--- src/rtl/inst_dispatcher.sv ---
// Instruction dispatcher: 4-entry FIFO feeding a controller via a start/waiting handshake.
// Latency: push at edge k into an empty FIFO pops at k+1; ctrl_start is high between k+1 and k+2.
// Backpressure: in_ready = (fifo_count < 4) regardless of a same-cycle pop; a rejected push must be held by the producer.
//
// Ports:
//   clk, rst                 clock (rising edge), asynchronous active-high reset
//   in_valid/in_instr/in_ready  producer push interface
//   ctrl_waiting             controller idle flag; ctrl_start one-cycle issue pulse
//   ctrl_instr, opcode, ALU_op, shift_op  held copy of the issued instruction and its fields
//   fifo_count, issued_count, ack_err, idle  status

// Small synchronous FIFO with power-of-two depth. Storage is not reset;
// pointers and count are. push_rdy depends only on the current count.
module dispatch_fifo #(
  parameter int W  = 16,
  parameter int AW = 2
) (
  input  logic          clk,
  input  logic          rst,
  input  logic          push_vld,
  input  logic [W-1:0]  push_dat,
  output logic          push_rdy,
  input  logic          pop_vld,
  output logic [W-1:0]  pop_dat,
  output logic [AW:0]   count
);
  localparam logic [AW:0] DEPTH = (AW+1)'(1 << AW);

  logic [W-1:0]  mem [1 << AW];
  logic [AW-1:0] wr_ptr;
  logic [AW-1:0] rd_ptr;
  logic          push_fire;
  logic          pop_fire;

  assign push_rdy  = (count < DEPTH);
  assign push_fire = push_vld && push_rdy;
  assign pop_fire  = pop_vld && (count != '0);
  assign pop_dat   = mem[rd_ptr];

  always_ff @(posedge clk) begin
    if (push_fire) mem[wr_ptr] <= push_dat;
  end

  always_ff @(posedge clk or posedge rst) begin
    if (rst) begin
      wr_ptr <= '0;
      rd_ptr <= '0;
      count  <= '0;
    end else begin
      if (push_fire) wr_ptr <= wr_ptr + 1'b1;
      if (pop_fire)  rd_ptr <= rd_ptr + 1'b1;
      if (push_fire && !pop_fire)      count <= count + 1'b1;
      else if (pop_fire && !push_fire) count <= count - 1'b1;
    end
  end
endmodule

module inst_dispatcher (
  input  logic        clk,
  input  logic        rst,
  input  logic        in_valid,
  input  logic [15:0] in_instr,
  output logic        in_ready,
  input  logic        ctrl_waiting,
  output logic        ctrl_start,
  output logic [15:0] ctrl_instr,
  output logic [2:0]  opcode,
  output logic [1:0]  ALU_op,
  output logic [1:0]  shift_op,
  output logic [2:0]  fifo_count,
  output logic [7:0]  issued_count,
  output logic        ack_err,
  output logic        idle
);
  typedef enum logic [1:0] {IDLE, ISSUE, WAIT_ACK, WAIT_DONE} state_t;

  state_t      state_q, state_d;
  logic [1:0]  ack_cnt_q, ack_cnt_d;
  logic        pop;
  logic        set_err;
  logic        inc_issued;
  logic [15:0] head_dat;

  dispatch_fifo #(.W(16), .AW(2)) u_fifo (
    .clk      (clk),
    .rst      (rst),
    .push_vld (in_valid),
    .push_dat (in_instr),
    .push_rdy (in_ready),
    .pop_vld  (pop),
    .pop_dat  (head_dat),
    .count    (fifo_count)
  );

  always_comb begin
    state_d    = state_q;
    ack_cnt_d  = ack_cnt_q;
    pop        = 1'b0;
    set_err    = 1'b0;
    inc_issued = 1'b0;
    ctrl_start = 1'b0;
    case (state_q)
      IDLE: begin
        if (fifo_count != 3'd0 && ctrl_waiting) begin
          pop     = 1'b1;
          state_d = ISSUE;
        end
      end
      ISSUE: begin
        ctrl_start = 1'b1;
        ack_cnt_d  = 2'd0;
        state_d    = WAIT_ACK;
      end
      WAIT_ACK: begin
        // The controller acknowledges start by dropping waiting; give up
        // once the counter has seen waiting stay high at count 3.
        if (!ctrl_waiting) begin
          state_d = WAIT_DONE;
        end else if (ack_cnt_q == 2'd3) begin
          set_err = 1'b1;
          state_d = IDLE;
        end else begin
          ack_cnt_d = ack_cnt_q + 2'd1;
        end
      end
      WAIT_DONE: begin
        if (ctrl_waiting) begin
          inc_issued = 1'b1;
          state_d    = IDLE;
        end
      end
      default: state_d = IDLE;
    endcase
  end

  always_ff @(posedge clk or posedge rst) begin
    if (rst) begin
      state_q      <= IDLE;
      ack_cnt_q    <= 2'd0;
      ctrl_instr   <= 16'h0000;
      issued_count <= 8'd0;
      ack_err      <= 1'b0;
    end else begin
      state_q   <= state_d;
      ack_cnt_q <= ack_cnt_d;
      if (pop)        ctrl_instr   <= head_dat;
      if (inc_issued) issued_count <= issued_count + 8'd1;
      if (set_err)    ack_err      <= 1'b1;
    end
  end

  assign opcode   = ctrl_instr[15:13];
  assign ALU_op   = ctrl_instr[12:11];
  assign shift_op = ctrl_instr[4:3];
  assign idle     = (state_q == IDLE) && (fifo_count == 3'd0) && ctrl_waiting;
endmodule
--- config.mk ---
export PLATFORM = ihp-sg13g2
export DESIGN_NAME = inst_dispatcher
export DESIGN_NICKNAME = d
export VERILOG_FILES = /design/src/rtl/inst_dispatcher.sv
export SDC_FILE = /design/constraint.sdc
export NUM_CORES = 1
export LEC_CHECK = 0
export BUFFER_PORTS_ARGS = -buffer_cell sg13g2_buf_2
export CORE_ASPECT_RATIO = 0.7
export CORE_UTILIZATION = 60
export CTS_CLUSTER_DIAMETER = 40
export DETAILED_ROUTE_END_ITERATION = 6
export PLACE_DENSITY = 0.85
export SYNTH_ARGS = -nofsm -noshare
export SYNTH_HDL_FRONTEND = slang
export SYNTH_SLANG_ARGS = --single-unit
--- constraint.sdc ---
create_clock -name clk -period 2 [get_ports clk]
set_clock_uncertainty 0.05 [all_clocks]
set_input_delay 0.3 -clock clk [delete_from_list [all_inputs] [get_ports clk]]
set_output_delay 0.3 -clock clk [all_outputs]
set_load 0.05 [all_outputs]
--- ihp-sg13g2_excerpts/config.mk ---
# From ihp-sg13g2/config.mk (excerpt)
# The design's config.mk overrides what is set with ?=.
export DONT_USE_CELLS += \
sg13g2_lgcp_1 \
sg13g2_sighold \
sg13g2_slgcp_1 \
sg13g2_dfrbp_2
export IO_PLACER_V ?= Metal2
export IO_PLACER_H ?= Metal3
export MIN_ROUTING_LAYER    ?= Metal2
export MAX_ROUTING_LAYER    ?= Metal5
--- ihp-sg13g2_excerpts/tech.lef ---
# From ihp-sg13g2/lef/sg13g2_tech.lef (excerpt)
LAYER Metal1
  TYPE ROUTING ;
  DIRECTION HORIZONTAL ;
  PITCH 0.42 ;
  WIDTH 0.16 ;
END Metal1
LAYER Metal2
  TYPE ROUTING ;
  DIRECTION VERTICAL ;
  PITCH 0.48 ;
  WIDTH 0.20 ;
END Metal2
LAYER Metal3
  TYPE ROUTING ;
  DIRECTION HORIZONTAL ;
  PITCH 0.42 ;
  WIDTH 0.20 ;
END Metal3
LAYER Metal4
  TYPE ROUTING ;
  DIRECTION VERTICAL ;
  PITCH 0.48 ;
  WIDTH 0.20 ;
END Metal4
LAYER Metal5
  TYPE ROUTING ;
  DIRECTION HORIZONTAL ;
  PITCH 0.42 ;
  WIDTH 0.20 ;
END Metal5
# From ihp-sg13g2/lef/sg13g2_stdcell.lef (excerpt)
SITE CoreSite
  CLASS CORE ;
  SIZE 0.48 BY 3.78 ;
END CoreSite
--- ihp-sg13g2_excerpts/setRC.tcl ---
# From ihp-sg13g2/setRC.tcl (excerpt)
# kohm/um and pF/um, for estimates until the routed wires are extracted.
set_layer_rc -layer Metal2 -resistance 2.53519E-03 -capacitance 1.69121E-04
set_layer_rc -layer Metal3 -resistance 1.54329E-03 -capacitance 1.82832E-04
set_layer_rc -layer Metal4 -resistance 6.31424E-04 -capacitance 1.66454E-04
set_layer_rc -layer Metal5 -resistance 6.84051E-04 -capacitance 8.57431E-05
set_wire_rc -signal -resistance 2.07259E-03 -capacitance 1.73072E-04
set_wire_rc -clock -resistance 2.48603E-03 -capacitance 1.44812E-04
--- ihp-sg13g2_excerpts/cells.lib ---
/* An excerpt, not the whole library; the values are those that the flow read. Cells: for some kinds
   of gate, the type with the most instances after synthesis of the first run. Some cells of the
   worst setup path after layout of the first run are included. Delay tables are given for some arcs
   of that path. The other tables are samples, cut to their first index points. Everything else is
   left out. */
/* ihp-sg13g2/lib/sg13g2_stdcell_typ_1p20V_25C.lib */
library (sg13g2_stdcell_typ_1p20V_25C) {
  delay_model : table_lookup;
  capacitive_load_unit (1,pf);
  leakage_power_unit : "1pW";
  time_unit : "1ns";
  voltage_unit : "1V";
  input_threshold_pct_fall : 50;
  input_threshold_pct_rise : 50;
  nom_temperature : 25;
  nom_voltage : 1.2;
  output_threshold_pct_fall : 50;
  output_threshold_pct_rise : 50;
  slew_lower_threshold_pct_fall : 20;
  slew_lower_threshold_pct_rise : 20;
  slew_upper_threshold_pct_fall : 80;
  slew_upper_threshold_pct_rise : 80;
  operating_conditions (sg13g2_stdcell_typ_1p20V_25C) {
    process : 1;
    temperature : 25;
    voltage : 1.2;
  }
  lu_table_template (TIMING_DELAY_7x7ds1) {
    variable_1 : input_net_transition;
    variable_2 : total_output_net_capacitance;
  }
  power_lut_template (passive_POWER_7x1ds1) {
    variable_1 : input_transition_time;
  }
  cell (sg13g2_buf_1) {
    area : 7.2576;
    cell_leakage_power : 110.317;
    pin (X) {
      direction : "output";
      function : "A";
      max_capacitance : 0.3;
    }
    pin (A) {
      direction : "input";
      capacitance : 0.00226339;
      rise_capacitance : 0.00229273;
      fall_capacitance : 0.00223405;
    }
  }
  cell (sg13g2_buf_2) {
    area : 9.072;
    pin (X) {
      direction : "output";
      function : "A";
      max_capacitance : 0.6;
      timing () {
        related_pin : "A";
        timing_sense : positive_unate;
        timing_type : combinational;
        cell_rise (TIMING_DELAY_7x7ds1) {
          index_1 ("0.0186, 0.0966, 0.174, 0.3294, 0.6408, 1.263, 2.5074");
          index_2 ("0.001, 0.0468, 0.078, 0.1296, 0.216, 0.36, 0.6");
          values ( \
            "0.0560683, 0.126202, 0.169967, 0.241918, 0.362315, 0.562233, 0.895548", \
            "0.0935084, 0.164723, 0.20844, 0.280341, 0.400506, 0.601202, 0.934418", \
            "0.117733, 0.190429, 0.234213, 0.306203, 0.42641, 0.626761, 0.960431", \
            "0.152792, 0.229717, 0.272788, 0.344359, 0.46425, 0.664215, 0.997503", \
            "0.200937, 0.287749, 0.330368, 0.401223, 0.520785, 0.719891, 1.05289", \
            "0.26609, 0.368462, 0.411913, 0.48229, 0.601108, 0.800279, 1.13212", \
            "0.354724, 0.48041, 0.528316, 0.600564, 0.719995, 0.917843, 1.24889" \
          );
        }
      }
    }
    pin (A) {
      direction : "input";
      capacitance : 0.00261926;
      rise_capacitance : 0.002663;
      fall_capacitance : 0.00257552;
    }
  }
  cell (sg13g2_dfrbpq_1) {
    area : 48.9888;
    cell_leakage_power : 510.516;
    pin (Q) {
      direction : "output";
      function : "IQ";
      max_capacitance : 0.3;
    }
    pin (CLK) {
      direction : "input";
      capacitance : 0.00276968;
      rise_capacitance : 0.00296935;
      fall_capacitance : 0.00253673;
      internal_power () {
        rise_power (passive_POWER_7x1ds1) {
          index_1 ("0.0186, 0.0966");
          values ( \
            "0.0110468, 0.0106605" \
          );
        }
      }
    }
    pin (D) {
      direction : "input";
      capacitance : 0.00141962;
      rise_capacitance : 0.00140953;
      fall_capacitance : 0.00142972;
    }
    pin (RESET_B) {
      direction : "input";
      capacitance : 0.00508666;
      rise_capacitance : 0.00509659;
      fall_capacitance : 0.00507838;
    }
    ff (IQ,IQN) {
      clear : "RESET_B'";
      clocked_on : "CLK";
      next_state : "D";
    }
  }
  cell (sg13g2_mux2_1) {
    area : 18.144;
    cell_leakage_power : 246.339;
    pin (X) {
      direction : "output";
      function : "(!S*A0)+(S*A1)";
      max_capacitance : 0.3;
    }
    pin (A0) {
      direction : "input";
      capacitance : 0.00278055;
      rise_capacitance : 0.00282301;
      fall_capacitance : 0.00273808;
    }
    pin (A1) {
      direction : "input";
      capacitance : 0.00288461;
      rise_capacitance : 0.0029269;
      fall_capacitance : 0.00284232;
    }
    pin (S) {
      direction : "input";
      capacitance : 0.00505031;
      rise_capacitance : 0.00509659;
      fall_capacitance : 0.00500403;
    }
  }
  cell (sg13g2_nand2b_1) {
    area : 9.072;
    cell_leakage_power : 128.618;
    pin (Y) {
      direction : "output";
      function : "!(!A_N*B)";
      max_capacitance : 0.3;
      timing () {
        related_pin : "B";
        timing_sense : negative_unate;
        timing_type : combinational;
        cell_fall (TIMING_DELAY_7x7ds1) {
          index_1 ("0.0186, 0.0966, 0.174, 0.3294, 0.6408, 1.263, 2.5074");
          index_2 ("0.001, 0.0234, 0.039, 0.0648, 0.108, 0.18, 0.3");
          values ( \
            "0.0378554, 0.132506, 0.196462, 0.302053, 0.478916, 0.773413, 1.26427", \
            "0.0611691, 0.167966, 0.232847, 0.338875, 0.515902, 0.81089, 1.30158", \
            "0.0754259, 0.198831, 0.266945, 0.37446, 0.551809, 0.846785, 1.33795", \
            "0.0940075, 0.24977, 0.326231, 0.441276, 0.622631, 0.918241, 1.40941", \
            "0.118875, 0.329258, 0.423382, 0.556032, 0.754215, 1.0608, 1.55492", \
            "0.15409, 0.447406, 0.570418, 0.737968, 0.97323, 1.31611, 1.83709", \
            "0.205912, 0.609021, 0.783527, 1.00924, 1.31097, 1.72908, 2.32408" \
          );
        }
      }
    }
    pin (A_N) {
      direction : "input";
      capacitance : 0.00224218;
      rise_capacitance : 0.0022721;
      fall_capacitance : 0.00221226;
    }
    pin (B) {
      direction : "input";
      capacitance : 0.00302537;
      rise_capacitance : 0.00314371;
      fall_capacitance : 0.00290704;
    }
  }
  cell (sg13g2_nor2b_1) {
    area : 9.072;
    pin (Y) {
      direction : "output";
      function : "!(A+!B_N)";
      max_capacitance : 0.3;
      timing () {
        related_pin : "A";
        timing_sense : negative_unate;
        timing_type : combinational;
        cell_rise (TIMING_DELAY_7x7ds1) {
          index_1 ("0.0186, 0.0966, 0.174, 0.3294, 0.6408, 1.263, 2.5074");
          index_2 ("0.001, 0.0234, 0.039, 0.0648, 0.108, 0.18, 0.3");
          values ( \
            "0.035322, 0.168088, 0.258256, 0.406608, 0.655046, 1.06863, 1.75833", \
            "0.0582541, 0.20336, 0.293643, 0.442558, 0.691437, 1.1055, 1.79641", \
            "0.0706163, 0.236802, 0.328509, 0.477004, 0.725775, 1.13966, 1.83025", \
            "0.0874777, 0.29499, 0.396034, 0.549591, 0.798989, 1.21307, 1.90281", \
            "0.110197, 0.382883, 0.507566, 0.682776, 0.945476, 1.363, 2.05223", \
            "0.139934, 0.503086, 0.664438, 0.88547, 1.19399, 1.64713, 2.34657", \
            "0.178388, 0.659803, 0.878622, 1.17002, 1.56731, 2.11396, 2.89765" \
          );
        }
      }
    }
    pin (A) {
      direction : "input";
      capacitance : 0.00292348;
      rise_capacitance : 0.00299738;
      fall_capacitance : 0.00284958;
    }
    pin (B_N) {
      direction : "input";
      capacitance : 0.00226593;
      rise_capacitance : 0.00229613;
      fall_capacitance : 0.00223574;
    }
  }
  cell (sg13g2_xnor2_1) {
    area : 14.5152;
    cell_leakage_power : 194.767;
    pin (Y) {
      direction : "output";
      function : "!(A^B)";
      max_capacitance : 0.3;
    }
    pin (A) {
      direction : "input";
      capacitance : 0.00562179;
      rise_capacitance : 0.00565498;
      fall_capacitance : 0.0055886;
    }
    pin (B) {
      direction : "input";
      capacitance : 0.00508831;
      rise_capacitance : 0.00510961;
      fall_capacitance : 0.00506701;
    }
  }
}
* Cells and area after synthesis of the first run, for the excerpt's cell types
Instances and area:
- dfrbpq_1 | number 100, total area 4898.9 um^2
- mux2_1 | number 70, total area 1270.1 um^2
- xnor2_1 | number 11, total area 159.7 um^2
- buf_1 | number 8, total area 58.1 um^2
- nand2b_1 | number 6, total area 54.4 um^2
- buf_2 | number 3, total area 27.2 um^2
- nor2b_1 | number 2, total area 18.1 um^2
- types not in the excerpt (22) | number 86, total area 1466.0 um^2
- total | number 286, total area 7952.5 um^2

* Cell delays on the worst setup path of the routed design of the first run
With extracted wires. A load is pins plus wire; the timer also models wire resistance, so a delay can differ from the table's value at that load.
Launch: kind flip-flop to output port, clock arrival at the launching flip-flop 0.3381 ns
Arc by arc:
- dfrbpq_1 | arc CLK -> Q, edge in and out rise -> fall, input wire delay 0.0000 ns, input transition 0.0366 ns, fanout 8, output load 0.0326 pF, arc delay 0.2380 ns
- nor2b_1 | arc A -> Y, edge in and out fall -> rise, input wire delay 0.0003 ns, input transition 0.1052 ns, fanout 2, output load 0.0093 pF, arc delay 0.1141 ns
- nand2b_1 | arc B -> Y, edge in and out rise -> fall, input wire delay 0.0001 ns, input transition 0.1035 ns, fanout 5, output load 0.0249 pF, arc delay 0.1766 ns
- nor2b_1 | arc A -> Y, edge in and out fall -> rise, input wire delay 0.0001 ns, input transition 0.1542 ns, fanout 1, output load 0.0035 pF, arc delay 0.0851 ns
- buf_2 | arc A -> X, edge in and out rise -> rise, input wire delay 0.0000 ns, input transition 0.0701 ns, fanout 1, output load 0.0525 pF, arc delay 0.1591 ns
End of the path: arrival 1.1123 ns, data required time 1.6500 ns, setup slack 0.5377 ns

==> results.cfg, run 1 <==
[sta]
tns_ns = 0
period_share_pct = 73.12
relSlewSlack_pct = 81.06
max_freq_mhz = 683.8
setup_viol = 0
hold_violations = 0
rsz0062_at_grt = no
worst_slew_pin_slew_ns = 0.4749
worst_slack_ns = 0.5377
report.final.slew_viol_count = 0
fin_crit_ns = 1.462
drv_fanout = 1

[cells_and_area]
nNetsFinal = 449
layout_commonest_cell = dfrbpq_1
syn2layout_area_growth_pct = 17.36
final_cell_mix = 100 x dfrbpq_1, 70 x mux2_1, 64 x tiehi
final_core_util_pct = 71.94
insertedDiodeCount = 0
fin_area_sq_mm = 0.009333
layout-drive-gt1-share_pct = 21.87
fill_cells = 519

[critical_path]
cp_cell_sequence = nor2b_1, nand2b_1, nor2b_1, buf_2
r2r_slack_ns = 0.61
path_buf_inv = 1
critical_path.slowest_cell = dfrbpq_1
critPathTopFamily = simple AND/OR/NAND/NOR gates
critPathLaunchType = flip-flop
cp.arrival_ns = 1.11
end_kind = primary output
path_max_fanout = 8
max_stage_delay_ns = 0.24
crit_top_cell = nor2b_1
crit_type = reg2out
required_ns = 1.65

[synth]
syn_area_sq_mm = 0.007953
yosysWarnings = 1
synth.distinct_cells = 29
synth_area_per_cell_sq_um = 27.81
synth-seq-cells = 100
yosysSeqAreaShare_pct = 61.60
synth_flop_cell = dfrbpq_1
postSynthCellCount = 286

[power]
p_per_area_mw_per_mm2 = 818.1
power_frac_comb_pct = 28.4
p_leak_nw = 297.3
p_seq_share_pct = 57.1
swShare_pct = 25.09
peakVddDrop_uv = 5393
switchingPower_mw = 1.915
intPower_mw = 5.720
pwr-share-clk_pct = 14.5

[placement]
gp_congestion = 0.4823
hpwlAfterDp_um = 9002
place_ws_ns = 0.5316
port_buffers = 57
dpl_cell_area_sq_mm = 0.008876

[global_route]
grt_pass1_wl_um = 18830
grt_pass1_vias = 2817
antenna_found_initial = 0
grt_max_degree = 17
grt_use_total_pct = 7.462
grt-ovfl-total = 0

[clock_network]
ctsResizeCount = 0
htreeDepth = 4
cts-buffers-inserted = 17
cts_tree = done
hold_buffers = 0
clkTransAtPathRegs_ns = 0.04
cts_sinks = 100
clk_latency_ns = 0.34
cts_setup_buffers = 0
cts-root-buf = buf_4
cts_buffer_depth = 2

[floorplanning]
num_rows = 25
die_width_um = 172.6
io_pins = 58
core_area_sq_mm = 0.01297
start_util_pct = 61.30
dieHeight_um = 131.3
nWellTaps = 0
dieArea_sq_mm = 0.02267

[hold_path]
hold_path.class = in2reg

[routing]
drtPass1Iterations = 4
route.vias.total = 2498
drtIter0Drc = 101
vias_per_cell = 5.690
ant_nets = 0
remaining_drc_errors = 0
wl_per_cell_um = 27.18
drt-total-wl_um = 11930

[run_status]
outcome = complete, but fails checks
failed_checks = fanout limit

[job]
maxCapViolations = 0
## power by group through the flow
stage / sequential (mW) / clock (mW) / combinational [mW]
after floorplan: 4.59 / 0 / 1.46
after global placement: 4.37 / 0 / 2.13
after detailed placement: 4.39 / 0 / 2.18
after CTS: 4.37 / 1.13 / 2.19
after global routing: 4.45 / 1.19 / 2.33
final: 4.36 / 1.11 / 2.17
## synthesized netlist by cell type, types with 3 or more instances
library cell | instances | area (sq um)
dfrbpq_1 | 100 | 4899
mux2_1 | 70 | 1270
mux4_1 | 16 | 609.6
mux2_2 | 12 | 239.5
xnor2_1 | 11 | 159.7
buf_1 | 8 | 58.06
inv_1 | 6 | 32.66
nand2_1 | 6 | 43.55
nand2b_1 | 6 | 54.43
a21oi_1 | 5 | 45.36
nor2_1 | 5 | 36.29
buf_4 | 4 | 58.06
buf_8 | 4 | 94.35
nand3_1 | 4 | 36.29
o21ai_1 | 4 | 36.29
buf_2 | 3 | 27.22
nor3_1 | 3 | 27.22
xor2_1 | 3 | 43.55
## routing by layer
layer   vias to the layer above  GRT usage (%)  wire (um)
Metal5                        -              0          0
Metal2                     1130          17.95       6417
Metal4                        0         0.1177         98
Metal1                     1351              -          -
Metal3                       17          12.28       5416
## state kept, by name, indices dropped and copies added (netlist names)
signal and flops:
u_fifo.mem 64, ctrl_instr 16, issued_count 8, u_fifo.count 3
ack_cnt_q 2, state_q 2, u_fifo.rd_ptr 2, u_fifo.wr_ptr 2
ack_err 1
## worst register-to-register path: stages (launching register included)
cell      delay [ns]
dfrbpq_1        0.24
nand2b_1        0.14
nor3_1          0.31
buf_1           0.31
mux2_1          0.22
## path summary, 6_finish.rpt
check,startpoint,endpoint,cells past startpoint
max,state_q[0]$_DFFE_PP0P_,idle,4
min,in_instr[15],u_fifo.mem[1][15]$_DFFE_PP_,2
max reg2reg,state_q[0]$_DFFE_PP0P_,ctrl_instr[9]$_DFFE_PP0P_,4
min reg2reg,issued_count[7]$_DFFE_PP0P_,issued_count[7]$_DFFE_PP0P_,1
max in group asynchronous,rst,ctrl_instr[8]$_DFFE_PP0P_,4
min in group asynchronous,rst,issued_count[1]$_DFFE_PP0P_,2
## cells by family (layout without fill, tap and decap cells)
group / count (synthesis) / in the layout / synth area share [%]
buffers and inverters: 25 / 115 / 3.400
flip-flops: 100 / 100 / 61.60
AND/OR/NAND/NOR: 37 / 37 / 4.381
other: 1 / 64 / 0.09126
multiplexers: 98 / 98 / 26.65
AO/OA/AOI/OAI: 11 / 11 / 1.323
XOR/XNOR: 14 / 14 / 2.555
## per-stage QoR
stage          hold slack (ns)  std cells  total power [mW]
2_1_floorplan           0.2206        349             6.053
3_3_place_gp            0.2197        410             6.498
3_5_place_dp            0.2207        410             6.579
4_1_cts                 0.1087        439             7.689
5_1_grt                0.09234        439             7.970
6_report                0.1213        439             7.636
## layout make-up
cell class	count	area, sq um	area share, %
sequential	100	4899	52.49
multi-input combinational	160	2776	29.74
timing repair buffer	80	704.0	7.543
tie	64	464.5	4.977
clock buffer	17	391.9	4.199
clock inverter	12	65.32	0.6998
inverter	6	32.66	0.3499
Note: power is estimated with default switching activity, not from simulation.
==> run 2: changes to the inputs <==
--- a/config.mk
+++ b/config.mk
@@ -5,12 +5,13 @@
 export SDC_FILE = /design/constraint.sdc
 export NUM_CORES = 1
 export LEC_CHECK = 0
+export ABC_AREA = 1
 export BUFFER_PORTS_ARGS = -buffer_cell sg13g2_buf_2
 export CORE_ASPECT_RATIO = 0.7
-export CORE_UTILIZATION = 60
+export CORE_UTILIZATION = 52
 export CTS_CLUSTER_DIAMETER = 40
 export DETAILED_ROUTE_END_ITERATION = 6
-export PLACE_DENSITY = 0.85
+export PLACE_DENSITY = 0.78
 export SYNTH_ARGS = -nofsm -noshare
 export SYNTH_HDL_FRONTEND = slang
 export SYNTH_SLANG_ARGS = --single-unit
==> constraint.sdc (replaced) <==
create_clock -name clk -period 1.25 [get_ports clk]
set_clock_uncertainty 0.05 [all_clocks]
set_input_delay 0.1875 -clock clk [delete_from_list [all_inputs] [get_ports clk]]
set_output_delay 0.1875 -clock clk [all_outputs]
set_load 0.05 [all_outputs]
==> run 2 against run 1 <==
Effect of this change:
- the run still ends with fanout limit unresolved
- synthesized cell count increased by 66%
- non-clock buffer count is 29 higher
- die area up 14%
- sequential share of layout area is 4.4 points lower
- wire length grew 22%
- cell count grew 46%
- via count up 44%
- count of clock-buffer cells in the layout unchanged
- utilization fell by 5.3 points
- setup slack got worse by 0.52 ns
- hold slack worse by 0.047 ns
- highest routed layer is now Metal5
==> results.cfg, run 2 <==
[job]
maxCapViolations = 0

[sta]
max_freq_mhz = 810.1
period_share_pct = 98.75
relSlewSlack_pct = 91.34
tns_ns = 0
hold_violations = 0
setup_viol = 0
drv_fanout = 1
worst_slew_pin_slew_ns = 0.2172
whs_ns = 0.07460
report.final.slew_viol_count = 0
fin_crit_ns = 1.234

[floorplanning]
die_width_um = 185.1
num_rows = 27
dieHeight_um = 140.1
nWellTaps = 0
io_pins = 58
dieArea_sq_mm = 0.02592
start_util_pct = 53.63
core_area_sq_mm = 0.01528

[routing]
remaining_drc_errors = 0
route.vias.total = 3592
drt-total-wl_um = 14580
drtIter0Drc = 275
wl_metal3_um = 6464
wl_per_cell_um = 22.74
drtPass1Iterations = 4
wl_metal4_um = 386
ant_nets = 0
vias_per_cell = 5.604
wl_metal2_um = 7695

[cells_and_area]
layout_commonest_cell = o21ai_1
top_register = u_fifo.mem
finalNonFillerCells = 641
largest_reg_flops = 64
final_cell_mix = 118 x o21ai_1, 98 x dfrbpq_1, 73 x nand2_1
insertedDiodeCount = 0
layout-drive-gt1-share_pct = 17.16
top_regs = u_fifo.mem x64, ctrl_instr x16, issued_count x8
nNetsFinal = 651
fin_area_sq_mm = 0.01019
syn2layout_area_growth_pct = 24.33
fill_cells = 745

[synth]
yosysWarnings = 1
post-synth-top-count-cell = o21ai_1
synth_xor_area_share_pct = 2.125
synth.top_cell.area_share_pct = 59.76
synthMuxAreaShare_pct = 3.541
synth.distinct_cells = 23
yosysTopAreaCell = dfrbpq_1
synth_compound_area_share_pct = 15.49
synth-seq-cells = 100
postSynthCellCount = 475
synth_comb_area_leader = compound AO/OA/AOI/OAI gates
synth_flop_cell = dfrbpq_1
synth.cells.most_frequent = 118 x o21ai_1, 100 x dfrbpq_1, 74 x nand2_1
synthTopCellsByArea = dfrbpq_1 60%, o21ai_1 13%, nand2_1 6.6%, mux2_1 3.5%, inv_1 2.9%
synthSimpleGateAreaFrac_pct = 12.22
syn_area_sq_mm = 0.008197
yosysSeqAreaShare_pct = 59.76
synth_area_per_cell_sq_um = 17.26

[clock_network]
cts-buffers-inserted = 17
cts_buffer_depth = 2
clk_latency_ns = 0.30
hold_buffers = 0
clkTransAtPathRegs_ns = 0.03
cts_tree = done
htreeDepth = 4
cts_sinks = 100
cts-root-buf = buf_8

[placement]
port_buffers = 57
dpl_cell_area_sq_mm = 0.009328
dp_cells = 609
hpwlAfterDp_um = 10960
gp_congestion = 0.4818

[critical_path]
cp_cell_sequence = nand2_2, nor2_2, nand2_2, nor2b_2, nand2_2, nor2b_2, nand2_2, nor2b_2, nand3b_1, nand2_1
critical_path.slowest_cell = dfrbpq_2
end_kind = flip-flop
crit_top_cell = nand2_2
cp.arrival_ns = 1.36
crit_type = reg2reg
path_max_fanout = 5
required_ns = 1.37
critPathLaunchType = flip-flop
r2r_slack_ns = 0.02
max_stage_delay_ns = 0.22

[run_status]
failed_checks = fanout limit
outcome = complete, but fails checks

[global_route]
grt_use_total_pct = 7.794
grt_max_degree = 17
grt_pass1_wl_um = 23330
grt-ovfl-total = 0
antenna_found_initial = 0
grt_pass1_vias = 3750

[hold_path]
hold_path.class = in2reg

[power]
p_per_area_mw_per_mm2 = 1343
p_leak_nw = 385.2
peakVddDrop_uv = 35390
p_total_mw = 13.68
[run 2: layout make-up]
cell class              count  area (sq um)  area share (%)
inverters                  45         257.6           2.528
flip-flops and latches    100          4903           48.10
tie cells                  64         464.5           4.558
repair buffers            109         994.3           9.756
multi-input cells         294          2758           27.06
clock buffers              17         749.3           7.353
clock inverters            12         65.32          0.6409
[run 2: path summary, 6_finish.rpt]
path                                             start                      endpoint  depth (start not counted)
worst max-delay path            state_q[1]$_DFFE_PP0P_   issued_count[7]$_DFFE_PP0P_                         10
worst min-delay path                       in_instr[8]    u_fifo.mem[1][8]$_DFFE_PP_                          3
worst max register to register  state_q[1]$_DFFE_PP0P_   issued_count[7]$_DFFE_PP0P_                         10
worst min register to register     ack_err$_DFFE_PP0P_           ack_err$_DFFE_PP0P_                          1
max in group asynchronous                          rst  u_fifo.rd_ptr[1]$_DFFE_PP0P_                          3
min in group asynchronous                          rst   u_fifo.count[2]$_DFFE_PP0P_                          3
[run 2: per-stage QoR]
step           utilization, %  worst slack (ns)
3_3_place_gp            61.03           0.09862
4_1_cts                 66.41           0.01316
6_report                66.68           0.01563
5_1_grt                 66.68          -0.04976
3_5_place_dp            61.03         -0.008270
2_1_floorplan               -           0.08611
[run 2: worst max-delay path: cells and delay by family (launching register included)]
family / cells / cell delay [ns]
AND/OR/NAND/NOR: 10 / 0.84
flip-flops: 1 / 0.22
[run 2: power by group]
| group | internal (mW) | switching (mW) | total (mW) |
|---|---|---|---|
| registers | 6.30 | 0.559 | 6.86 |
| clock network | 1.94 | 0.953 | 2.90 |
| logic | 1.42 | 2.52 | 3.93 |
[run 2: routing by layer]
layer / up-vias / global-route usage (%) / share of wire [%]
Metal5: - / 0 / 0.21
Metal4: 3 / 0 / 2.6
Metal3: 79 / 12.64 / 44
Metal2: 1619 / 19.20 / 53
Metal1: 1891 / - / -
[run 2: timing repair]
item,CTS,global route
setup endpoints to repair,1,4
pin swaps,0,3
gates resized for setup,1,5
setup buffers,0,3
endpoints found under the hold margin,0,0
[run 2: cell families after synthesis]
kind of cell	count (synthesis)
buf+inv	80
mux	16
other cells	1
compound gates	140
xor+xnor	12
simple gates	126
flops	100
==> run 3: changes to the inputs <==
--- a/config.mk
+++ b/config.mk
@@ -5,13 +5,12 @@
 export SDC_FILE = /design/constraint.sdc
 export NUM_CORES = 1
 export LEC_CHECK = 0
-export ABC_AREA = 1
 export BUFFER_PORTS_ARGS = -buffer_cell sg13g2_buf_2
 export CORE_ASPECT_RATIO = 0.7
-export CORE_UTILIZATION = 52
+export CORE_UTILIZATION = 51
 export CTS_CLUSTER_DIAMETER = 40
 export DETAILED_ROUTE_END_ITERATION = 6
-export PLACE_DENSITY = 0.78
+export PLACE_DENSITY = 0.77
 export SYNTH_ARGS = -nofsm -noshare
 export SYNTH_HDL_FRONTEND = slang
 export SYNTH_SLANG_ARGS = --single-unit
==> run 3 against run 2 <==
Effect of this change:
- the run still ends with fanout limit unresolved
- setup slack better by 0.080 ns
- utilization is 1.6 points lower
- design area is 3.1% lower
- combinational power is 7.1% lower
- non-clock buffer count is 21 lower
- sequential power is 2% higher
- sequential share of layout area is 1.5 points higher
- hold slack worse by 0.019 ns
- register-to-register slack better by 0.10 ns
- wire length is 15% lower
- via count is 30% lower
- critical path type is now reg2out
- critical endpoint is now idle
- largest cell class unchanged
==> results.cfg, run 3 (synthesis results as in run 1) <==
[critical_path]
end_kind = primary output
critPathLaunchType = flip-flop
crit_type = reg2out
cp_cell_sequence = buf_2, nand2b_1, nor2b_2, buf_8
worstRegToRegCells = 4
max_stage_delay_ns = 0.21
cp.arrival_ns = 0.92
critPathTopFamily = buffers and inverters
r2r_slack_ns = 0.12
critPathLaunch = state_q[1]$_DFFE_PP0P_
path_max_fanout = 6
endpoint = idle
critical_path.slowest_cell = dfrbpq_2
crit_cells = 4
required_ns = 1.01
rr_endpoint = u_fifo.mem[2][3]$_DFFE_PP_
path_buf_inv = 2
r2r-start = u_fifo.count[2]$_DFFE_PP0P_

[power]
switchingPower_mw = 3.295
p_leak_nw = 408.3
swShare_pct = 24.37
p_per_area_mw_per_mm2 = 1369
p_total_mw = 13.52
peakVddDrop_uv = 31150
power_frac_comb_pct = 27.0
intPower_mw = 10.22
p_seq_share_pct = 51.5
pwr-share-clk_pct = 21.4

[global_route]
grt_pass1_vias = 2812
antenna_found_initial = 0
grt_use_total_pct = 6.773
grt_pass1_wl_um = 19350
grt-ovfl-total = 0
grt_max_degree = 17

[routing]
wl_metal4_um = 144
remaining_drc_errors = 0
vias_per_cell = 5.613
route.vias.total = 2509
wl_per_cell_um = 27.68
drtIter0Drc = 103
wl_metal3_um = 5796
ant_nets = 0
drt-total-wl_um = 12370
drtPass1Iterations = 4
wl_metal2_um = 6433

[sta]
worst_slew_pin_slew_ns = 0.2680
fin_crit_ns = 1.154
whs_ns = 0.05550
setup_viol = 0
drv_fanout = 1
max_freq_mhz = 866.4
hold_violations = 0
report.final.slew_viol_count = 0
rsz0062_at_grt = no
worst_slack_ns = 0.09573
period_share_pct = 92.34
tns_ns = 0
relSlewSlack_pct = 89.31

[clock_network]
cts-root-buf = buf_8
clk_latency_ns = 0.30
cts_buffer_depth = 2
cts_tree = done
htreeDepth = 4
cts-buffers-inserted = 17
clkTransAtPathRegs_ns = 0.03
cts_sinks = 100

[floorplanning]
dieHeight_um = 139.5
io_pins = 58
start_util_pct = 52.37
num_rows = 27
die_width_um = 184.3
nWellTaps = 0
core_area_sq_mm = 0.01519
dieArea_sq_mm = 0.02570

[placement]
gp_congestion = 0.4810
place_ws_ns = 0.05480
dp_cells = 416
dpl_cell_area_sq_mm = 0.008983
port_buffers = 57
hpwlAfterDp_um = 9178

[cells_and_area]
layout_commonest_cell = dfrbpq_1
layout-drive-gt1-share_pct = 25.50
top_regs = u_fifo.mem x64, ctrl_instr x16, issued_count x8
nNetsFinal = 457
final_core_util_pct = 65.03
insertedDiodeCount = 0
finalNonFillerCells = 447
fin_area_sq_mm = 0.009876
top_register = u_fifo.mem
largest_reg_flops = 64
final_cell_mix = 98 x dfrbpq_1, 70 x mux2_1, 64 x tiehi
syn2layout_area_growth_pct = 24.18

[run_status]
outcome = complete, but fails checks
failed_checks = fanout limit

[job]
maxCapViolations = 0

[hold_path]
hold_path.class = in2reg
run 3: changes by cell type in the layout (fill, tap and decap cells not counted), sizes merged, moves of 21 or more:
cell and change:
o21ai -114, inv -39, nand2 -73, buf -21, mux2 +66
run 3: what timing repair did:
item	CTS	global route
gates resized for setup	5	9
hold buffers	0	0
setup buffers	1	1
endpoints found under the setup margin	1	9
gates cloned	0	0
run 3: routing by layer:
| metal | part of all wire [%] | vias to the layer above | track usage, % |
|---|---|---|---|
| Metal3 | 47 | 21 | 11.58 |
| Metal5 | 0 | - | 0 |
| Metal2 | 52 | 1130 | 15.93 |
| Metal4 | 1.2 | 0 | 0 |
| Metal1 | - | 1358 | - |
run 3: worst min-delay path by stage:
stage	to	slack, ns	depth (start not counted)	start
CTS	u_fifo.mem[2][9]$_DFFE_PP_	0.03	2	in_instr[9]
finish	u_fifo.mem[1][7]$_DFFE_PP_	0.06	2	in_instr[7]
detailed placement	issued_count[7]$_DFFE_PP0P_	0.22	1	issued_count[7]$_DFFE_PP0P_
global route	u_fifo.mem[2][9]$_DFFE_PP_	0.02	2	in_instr[9]
global placement	issued_count[7]$_DFFE_PP0P_	0.22	1	issued_count[7]$_DFFE_PP0P_
floorplan	ack_cnt_q[0]$_DFFE_PP0P_	0.22	2	ack_cnt_q[0]$_DFFE_PP0P_
run 3: power groups by stage:
stage	Sequential [mW]	Combinational, mW	Clock (mW)
final	6.97	3.65	2.90
after global routing	7.10	3.88	3.07
after CTS	6.96	3.64	2.95
after detailed placement	7.00	3.61	0
after global placement	6.96	3.53	0
after floorplan	7.35	2.33	0
run 3: final cells by class:
class                   count  area (sq um)
tie cells                  64         464.5
repair buffers             88         870.9
inverters                   6         32.66
clock buffers              17         749.3
flip-flops and latches    100          4903
clock inverters            12         65.32
fillers                   691          5311
multi-input cells         160          2791
